File: config.mk
export PLATFORM = asap7
export DESIGN_NAME = csa16_seq_ctrl
export DESIGN_NICKNAME = d
export VERILOG_FILES = /design/src/rtl/csa16_seq_ctrl.sv
export SDC_FILE = /design/constraint.sdc
export NUM_CORES = 1
export LEC_CHECK = 0
export BUFFER_PORTS_ARGS = -buffer_cell BUFx4_ASAP7_75t_R
export CORE_ASPECT_RATIO = 0.5
export CORE_MARGIN = 0.5
export CORE_UTILIZATION = 55
export CORNER = TC
export DETAILED_ROUTE_END_ITERATION = 10
export HOLD_SLACK_MARGIN = 5.0
export PLACE_DENSITY = 0.89
export SKIP_LAST_GASP = 1
export SLEW_MARGIN = 10
export SYNTH_ARGS = -nofsm -noshare
export SYNTH_HDL_FRONTEND = slang
export SYNTH_HIERARCHICAL = 1
export SYNTH_MINIMUM_KEEP_SIZE = 0
export SYNTH_SLANG_ARGS = --single-unit
File: constraint.sdc
# times in ps, capacitances in fF
create_clock -name clk -period 1535 [get_ports clk]
set_input_delay 76.75 -clock clk [delete_from_list [all_inputs] [get_ports clk]]
set_output_delay 76.75 -clock clk [all_outputs]
set_load 5 [all_outputs]
File: src/rtl/csa16_seq_ctrl.sv
`default_nettype none
// +------------------------------------------------------------------------+
// | csa16_seq_ctrl : three-operand adder, one 4-bit carry-save slice/cycle |
// | csa            : 4-bit carry-save adder (sum and carry vectors)        |
// | Revision: 1.0                                                          |
// +------------------------------------------------------------------------+

module csa (
   input  logic [3:0] x,
   input  logic [3:0] y,
   input  logic [3:0] z,
   output logic [3:0] s,
   output logic [3:0] cy
);
   assign s  = x ^ y ^ z;
   assign cy = (x & y) | (x & z) | (y & z);
endmodule

module csa16_seq_ctrl #(
   parameter int NSLICE = 4
) (
   input  logic                    clk,
   input  logic                    rst_n,
   input  logic                    in_valid,
   output logic                    in_ready,
   input  logic [4*NSLICE-1:0]     a,
   input  logic [4*NSLICE-1:0]     b,
   input  logic [4*NSLICE-1:0]     c,
   output logic                    out_valid,
   input  logic                    out_ready,
   output logic [4*NSLICE+1:0]     sum,
   output logic                    busy
);
   localparam int W  = 4 * NSLICE;
   localparam int IW = (NSLICE > 1) ? $clog2(NSLICE) : 1;
   localparam logic [IW-1:0] c_idx_last = IW'(NSLICE - 1);
   localparam logic [IW-1:0] c_idx_one  = IW'(1);

   typedef enum logic [1:0] {
      S_IDLE = 2'd0,
      S_RUN  = 2'd1,
      S_DONE = 2'd2
   } state_t;

   state_t          r_state;
   state_t          w_state_nxt;
   logic [W-1:0]    r_a;
   logic [W-1:0]    r_b;
   logic [W-1:0]    r_c;
   logic [1:0]      r_carry;
   logic [W+1:0]    r_sum;
   logic [IW-1:0]   r_idx;

   logic [W-1:0]    w_a_sh;
   logic [W-1:0]    w_b_sh;
   logic [W-1:0]    w_c_sh;
   logic [3:0]      w_s;
   logic [3:0]      w_cy;
   logic [5:0]      w_t;
   logic            w_last;
   logic            w_accept;

   // Operands are shifted down so the active nibble always sits at bit 0.
   assign w_a_sh = r_a >> {r_idx, 2'b00};
   assign w_b_sh = r_b >> {r_idx, 2'b00};
   assign w_c_sh = r_c >> {r_idx, 2'b00};

   csa u_csa (
      .x  (w_a_sh[3:0]),
      .y  (w_b_sh[3:0]),
      .z  (w_c_sh[3:0]),
      .s  (w_s),
      .cy (w_cy)
   );

   // Carry vector has weight 2; slice total stays within 0..47.
   assign w_t      = {2'b00, w_s} + {1'b0, w_cy, 1'b0} + {4'b0000, r_carry};
   assign w_last   = (r_idx == c_idx_last);
   assign w_accept = (r_state == S_IDLE) && in_valid;

   always_ff @(posedge clk or negedge rst_n) begin
      if (!rst_n) begin
         r_state <= S_IDLE;
      end else begin
         r_state <= w_state_nxt;
      end
   end

   always_comb begin
      w_state_nxt = r_state;
      in_ready    = 1'b0;
      out_valid   = 1'b0;
      busy        = 1'b1;
      case (r_state)
         S_IDLE: begin
            in_ready = 1'b1;
            busy     = 1'b0;
            if (in_valid) w_state_nxt = S_RUN;
         end
         S_RUN: begin
            if (w_last) w_state_nxt = S_DONE;
         end
         S_DONE: begin
            out_valid = 1'b1;
            if (out_ready) w_state_nxt = S_IDLE;
         end
         default: begin
            w_state_nxt = S_IDLE;
         end
      endcase
   end

   always_ff @(posedge clk or negedge rst_n) begin
      if (!rst_n) begin
         r_a     <= '0;
         r_b     <= '0;
         r_c     <= '0;
         r_carry <= '0;
         r_sum   <= '0;
         r_idx   <= '0;
      end else if (w_accept) begin
         r_a     <= a;
         r_b     <= b;
         r_c     <= c;
         r_carry <= '0;
         r_sum   <= '0;
         r_idx   <= '0;
      end else if (r_state == S_RUN) begin
         r_sum[{r_idx, 2'b00} +: 4] <= w_t[3:0];
         r_carry                    <= w_t[5:4];
         if (w_last) begin
            r_sum[W+1:W] <= w_t[5:4];
         end else begin
            r_idx <= r_idx + c_idx_one;
         end
      end
   end

   assign sum = r_sum;

endmodule
`default_nettype wire

; ---- After elaboration in Yosys (flattened, before gate mapping)
; Cells that the tools add are included.
[totals]
register_bits = 72
output_inout_bits = 21
[op_classes]
addsub = 4
eq_ne = 7
shift = 5
mux = 16
n_bitwise = 7
n_reduce_logical = 5
[op_table]
columns = op, n
row1 = 16-bit by 4-bit right shift with 4-bit output, 3
row2 = 18-bit 2-to-1 mux, 2
row3 = 18-bit bitwise mux, 1
row4 = 2-bit 2-to-1 mux, 9
row5 = 4-bit by 6-bit variable shift with 18-bit output (first input constant), 1
row6 = 4-bit by 6-bit variable part select with 18-bit output, 1
row7 = 4-bit AND, 3
row8 = 4-bit bitwise OR, 2
row9 = 4-bit bitwise XOR, 2
row10 = 4-bit by 5-bit adder with 6-bit output, 1
row11 = 6-bit by 2-bit adder with 6-bit output, 1
row12 = 2-bit inequality test (second input constant), 3
row13 = 4-bit negation with 6-bit output, 1
row14 = 2-bit case mux with 3 select lines, 1
row15 = 2-bit == test (second input constant), 2
row16 = 1-bit 2-to-1 mux, 3
row17 = 3-bit AND reduction, 1
row18 = 2-bit by 1-bit adder with 2-bit output (second input constant), 1
row19 = 2-bit by 1-bit == test with 1-bit output (second input constant), 1
row20 = 2-bit zero test, 1
row21 = 2-bit by 1-bit inequality test with 1-bit output (second input constant), 1
row22 = 2-bit AND reduction, 1
row23 = 2-bit nonzero test, 1
row24 = 1-bit logical AND, 1

; ---- Logic depth before layout (Yosys ltp)
[logic_depth]
ltp_word = 11
ltp_mapped = 15

; ---- Cells and area by module
; Netlist, hierarchy kept.
[modules_own_cells]
columns = module, instances, cells_per_inst, area_per_inst_um2, seq_area_each_um2
row1 = csa16_seq_ctrl, 1, 379, 54.733, 27.294
row2 = csa, 1, 12, 1.400, 0.000

; ---- Worst setup path after synthesis
; Ideal clock, no wire load.
[synth_timing]
kind = register -> register
from = register r_idx[0]
to = register r_carry[1]
setup_ps = 8.5
arrival_time_ps = 568.5
t_required_ps = 1526.5
slack_ps = 958.0
stages_incl_launch_ff = 15
n_path_buf = 1
period_less_slack_ps = 577.0
cell_sequence = DFFASRHQNx1 INVx1 BUFx2 OA211x2 AO21x1 FAx1 INVx3 INVx1 FAx1 NAND2x1 FAx1 OA21x2 AO21x1 AO32x1 AO21x1
[synth_via]
word_cells_on_any_way = 14
cone_classes = add/sub (2) / shift (3) / mux (2) / bitwise (7)
[synth_lines]
columns = item, line
row1 = start: declaration, 52  ; logic [IW-1:0] r_idx;
row2 = start signal: assignment, 134  ; r_idx <= r_idx + c_idx_one;
row3 = 16-bit by 4-bit right shift with 4-bit output, 66  ; assign w_c_sh = r_c >> {r_idx, 2'b00};
row4 = named net w_c_sh[1], 56  ; logic [W-1:0] w_c_sh;
row5 = 4-bit bitwise XOR, 15  ; assign s = x ^ y ^ z;
row6 = named net w_s[1], 57  ; logic [3:0] w_s;
row7 = 4-bit by 5-bit adder with 6-bit output, 77  ; assign w_t = {2'b00, w_s} + {1'b0, w_cy, 1'b0} + {4'b0000, r_carry};
row8 = 6-bit by 2-bit adder with 6-bit output, 77
row9 = 2-bit 2-to-1 mux, 128  ; end else if (r_state == S_RUN) begin
row10 = 2-bit 2-to-1 mux, 121  ; end else if (w_accept) begin
row11 = end signal: assignment, 130  ; r_carry <= w_t[5:4];
row12 = end: declaration, 50  ; logic [1:0] r_carry;
; The timed path passes the listed nets, and every way through them passes these cells. The select of a mux whose other input is x is not followed.
; A chain may end at the register's enable or synchronous reset.

; ---- Worst setup path after layout
[layout_timing]
from = register r_idx[1]
to = register r_sum[17] (netlist: sum[17])
[layout_via]
word_cells_on_any_way = 20
cone_classes = add/sub (3) / eq/ne (1) / shift (5) / mux (4) / bitwise (7)
[layout_lines]
columns = item, line
row1 = 16-bit by 4-bit right shift with 4-bit output *, 65  ; assign w_b_sh = r_b >> {r_idx, 2'b00};
row2 = named net w_b_sh[1], 55  ; logic [W-1:0] w_b_sh;
row3 = 4-bit bitwise XOR * (2 in series), 15
row4 = named net w_s[1], 57
row5 = 4-bit by 5-bit adder with 6-bit output *, 77
row6 = 6-bit by 2-bit adder with 6-bit output *, 77
row7 = 4-bit by 6-bit variable part select with 18-bit output, 129  ; r_sum[{r_idx, 2'b00} +: 4] <= w_t[3:0];
row8 = 18-bit bitwise mux, 129
row9 = 2-bit 2-to-1 mux *, 131  ; if (w_last) begin
row10 = 18-bit 2-to-1 mux *, 128
row11 = 18-bit 2-to-1 mux *, 121
row12 = end signal: indexed assignment, 129
row13 = end signal: indexed assignment, 132  ; r_sum[W+1:W] <= w_t[5:4];
row14 = end: declaration, 51  ; logic [W+1:0] r_sum;
; Mark *: on every way through the listed nets, which the timed path passes. The rest lies on a longest branch. The select of a mux whose other input is x is not followed.

==> impl_results.md <==
* Outcome: finished clean
* CP max FO at 44
* Slew Viols, Final at 0
* Post-Synthesis Cells at approximately 400
* Io pins at 73
* First-pass GRT wire length at 1650 um
* Clock slew at reported path FFs at 23 ps
* Layout cell share with drive strength beyond 1 at a little under a third
* R2R setup slack at 840 ps
* RR Startpoint: r_idx[1]
* Worst rel slew slack at 22.5%
* Hold Vio Cnt, Final at 0
* FP Rows at 26
* DRT iter0 DRCs at 96
* CP top delay family: adder cells
* Clock root cell: BUFx4
* Die Area at 124 sq um
* Final GP Congestion at 0.570
* Netlist cell types at 29
* Worst min path class: input port to flop
* Clock latency on the worst-skew pair at between 60 and 70 ps
* GR peak layer: M2
* CP max stage cell: FAx1
* #FFs+latches synth at 72
* Core region area at 99.7 sq um
* Synth Cell Area at 56.1 sq um
* Worst R2R End: sum[17]
* WP buf/inv at 4
* Total GRT Usage at approximately a tenth
* CTS Hold Buffers Added at 0
* Worst r2r path cells at 14
* Highest achievable clock rate at between 1 and 1.5 GHz
* Die W at 15.3 um
* IO Port Bufs at 72
* CTS sink cnt at 72
* Max Cap Violations at 0
* Routed WL at 1010 um
* Arr. time, crit path at 752 ps
* Longest Clk Path Bufs at 2
* Area Overhead vs Synth at 21.5%
* Die Height at 8.14 um
* Seq/Total Area, Yosys at roughly 49%
* Critical Path RT at 1592 ps
* Worst setup SP type: flop
* Syn Area/Cell at 0.144 sq um
* Worst Hold End: r_a[1]
* CP cell instances: BUFx3 -> INVx1 -> OAI21x1 -> AO21x1 -> FAx1 -> INVx3 -> INVx1 -> FAx1 -> NAND2x1 -> FAx1 -> OA21x2 -> AO21x1 -> AO32x1 -> AO21x1
* CTS Buf Count at 9
* Worst-Margin Slew at 248 ps
* Post-route ant nets at 0
* Setup CP Type: flop to flop
* CTS H-tree depth at 3
* PostCTS Resize Cnt at 0
* Final min period at 695 ps
* CTS tree: built
* Per-cell routed wire length at between 1.5 and 2 um
* Setup WS post-layout at about 840 ps
* Via Count at ~4000
* Grt M3 use at approximately a fifth
* Ys Warns at 33
* Residual DRC count at 0
* Nets at 583
* DR pass1 iterations at 4
* Period utilization at 45.3%
* Vias in the first global route at 3608
* Largest stage delay on the critical path at 98 ps
* Dpl hpwl at 751 um
* Initial core utilization at 56.3%
* Ant diodes at 0
* Final setup violation count at 0
* FILL cells at between 500 and 600
* Setup Buffers After CTS at 0
* Synth async-reset ratio at 100%
* Vias/cell at 6.70
* CP endpoint kind: flop
* Synth Flop Type: DFFASRHQNx1
* Placed cells at 566
* M4 GRT Util at under 10%
* Largest net degree at the start of global routing at 73
* Min-Delay Startpoint: a[1]
* Layout Cells excl Fill at roughly 580
* Hold_ws at 38.8 ps
* M2 track demand over resource at 26.2%
* Gr ovfl total at 0
* Final TNS setup at 0 ps
* WHS Path Cells at 2
* Unrepaired setup endpoints after global routing: no
* Dpl ws at 855 ps
* Final Skew at about 3.8 ps
==> synth_stat cells (2+ instances only) <==
cell type	n	area share (%)
DFFASRHQNx1	72	49
AO21x1	66	10
INVx1	46	3.6
NOR2x1	36	5.6
NAND2x1	23	3.6
BUFx2	20	2.6
OA211x2	20	4.2
AND2x2	18	2.8
OR2x2	16	2.5
OAI21x1	13	2.7
INVx3	9	1.2
OR3x1	8	1.2
FAx1	6	2.2
AO32x1	5	1.0
OA21x2	5	0.91
OAI22x1	5	1.3
XNOR2x2	4	1.1
XOR2x2	4	1.1
AND4x1	3	0.55
AND3x1	2	0.31
BUFx6f	2	0.52
==> kinds of logic after synthesis <==
kind of cell             Yosys count  share of synthesized area (%)
XOR/XNOR                           8                           2.29
flip-flops                        72                           48.6
AO/OA/AOI/OAI                    119                           21.8
buffers and inverters             77                           7.87
adder cells (fa/ha/maj)            7                           2.42
other                              1                         0.0779
AND/OR/NAND/NOR                  107                           16.9
==> layout by cell type, fill, tap and decap left out, types with 2 or more instances in the layout <==
| cell type | netlist | routed |
|---|---|---|
| BUFx2 | 20 | 3 |
| AND3x1 | 2 | 2 |
| TIEHIx1 | 1 | 72 |
| NOR2x1 | 36 | 36 |
| INVx3 | 9 | 11 |
| OA21x2 | 5 | 5 |
| XOR2x2 | 4 | 4 |
| AND2x2 | 18 | 18 |
| OAI21x1 | 13 | 13 |
| XNOR2x2 | 4 | 4 |
| AND4x1 | 3 | 3 |
| AO21x1 | 66 | 66 |
| NAND2x1 | 23 | 23 |
| AO32x1 | 5 | 5 |
| INVx1 | 46 | 46 |
| OR3x1 | 8 | 8 |
| BUFx3 | 0 | 2 |
| OAI22x1 | 5 | 5 |
| BUFx4 | 0 | 81 |
| OR2x2 | 16 | 16 |
| DFFASRHQNx1 | 72 | 72 |
| OA211x2 | 20 | 20 |
| FAx1 | 6 | 6 |
==> per-layer routing <==
layer / wire (um) / vias to the layer above
M7: 0 / -
M5: 29 / 0
M1: - / 1461
M6: 0 / 0
M2: 396 / 2091
M3: 468 / 292
M4: 117 / 53
==> final cells by class <==
class,instances,area (sq um),share of cell area [%]
sequential,72,27.3,40.0
multi-input combinational,241,24.4,35.7
timing repair buffer,74,7.52,11.0
tie,72,3.15,4.62
inverter,55,2.67,3.91
clock buffer,14,1.52,2.22
tap,52,1.52,2.22
clock inverter,2,0.146,0.214
==> worst register-to-register path: stages (launching register included) <==
cell         delay [ps]
DFFASRHQNx1          57
BUFx3                57
INVx1               107
OAI21x1              34
AO21x1               30
FAx1                 64
INVx3                13
INVx1                14
FAx1                 98
NAND2x1              42
FAx1                 53
OA21x2               42
AO21x1               22
AO32x1               34
AO21x1               22
==> per-stage QoR <==
stage / util, % / area [sq um]
after floorplan: - / 59.2
after global placement: 66.7 / 66.5
after detailed placement: 66.7 / 66.5
after CTS: 68.4 / 68.2
after global routing: 68.4 / 68.2
final: 68.4 / 68.2
==> state kept, by name, indices dropped and copies added (netlist names) <==
name / flops
r_carry: 2
r_state: 2
r_b: 16
r_idx: 2
sum: 18
r_c: 16
r_a: 16
==> how the worst max path moves through the flow <==
stage	cells past startpoint	endpoint	slack, ps	from
finish	14	sum[17]	840	r_idx[1]
global route	14	sum[17]	824	r_idx[1]
CTS	13	sum[17]	850	r_idx[0]
detailed placement	13	r_carry[1]	855	r_idx[0]
global placement	13	sum[17]	869	r_idx[0]
floorplan	14	r_carry[1]	958	r_idx[0]
Power is not shown: default switching activity piles up to over one toggle a cycle in this logic, so the estimate is an artifact.
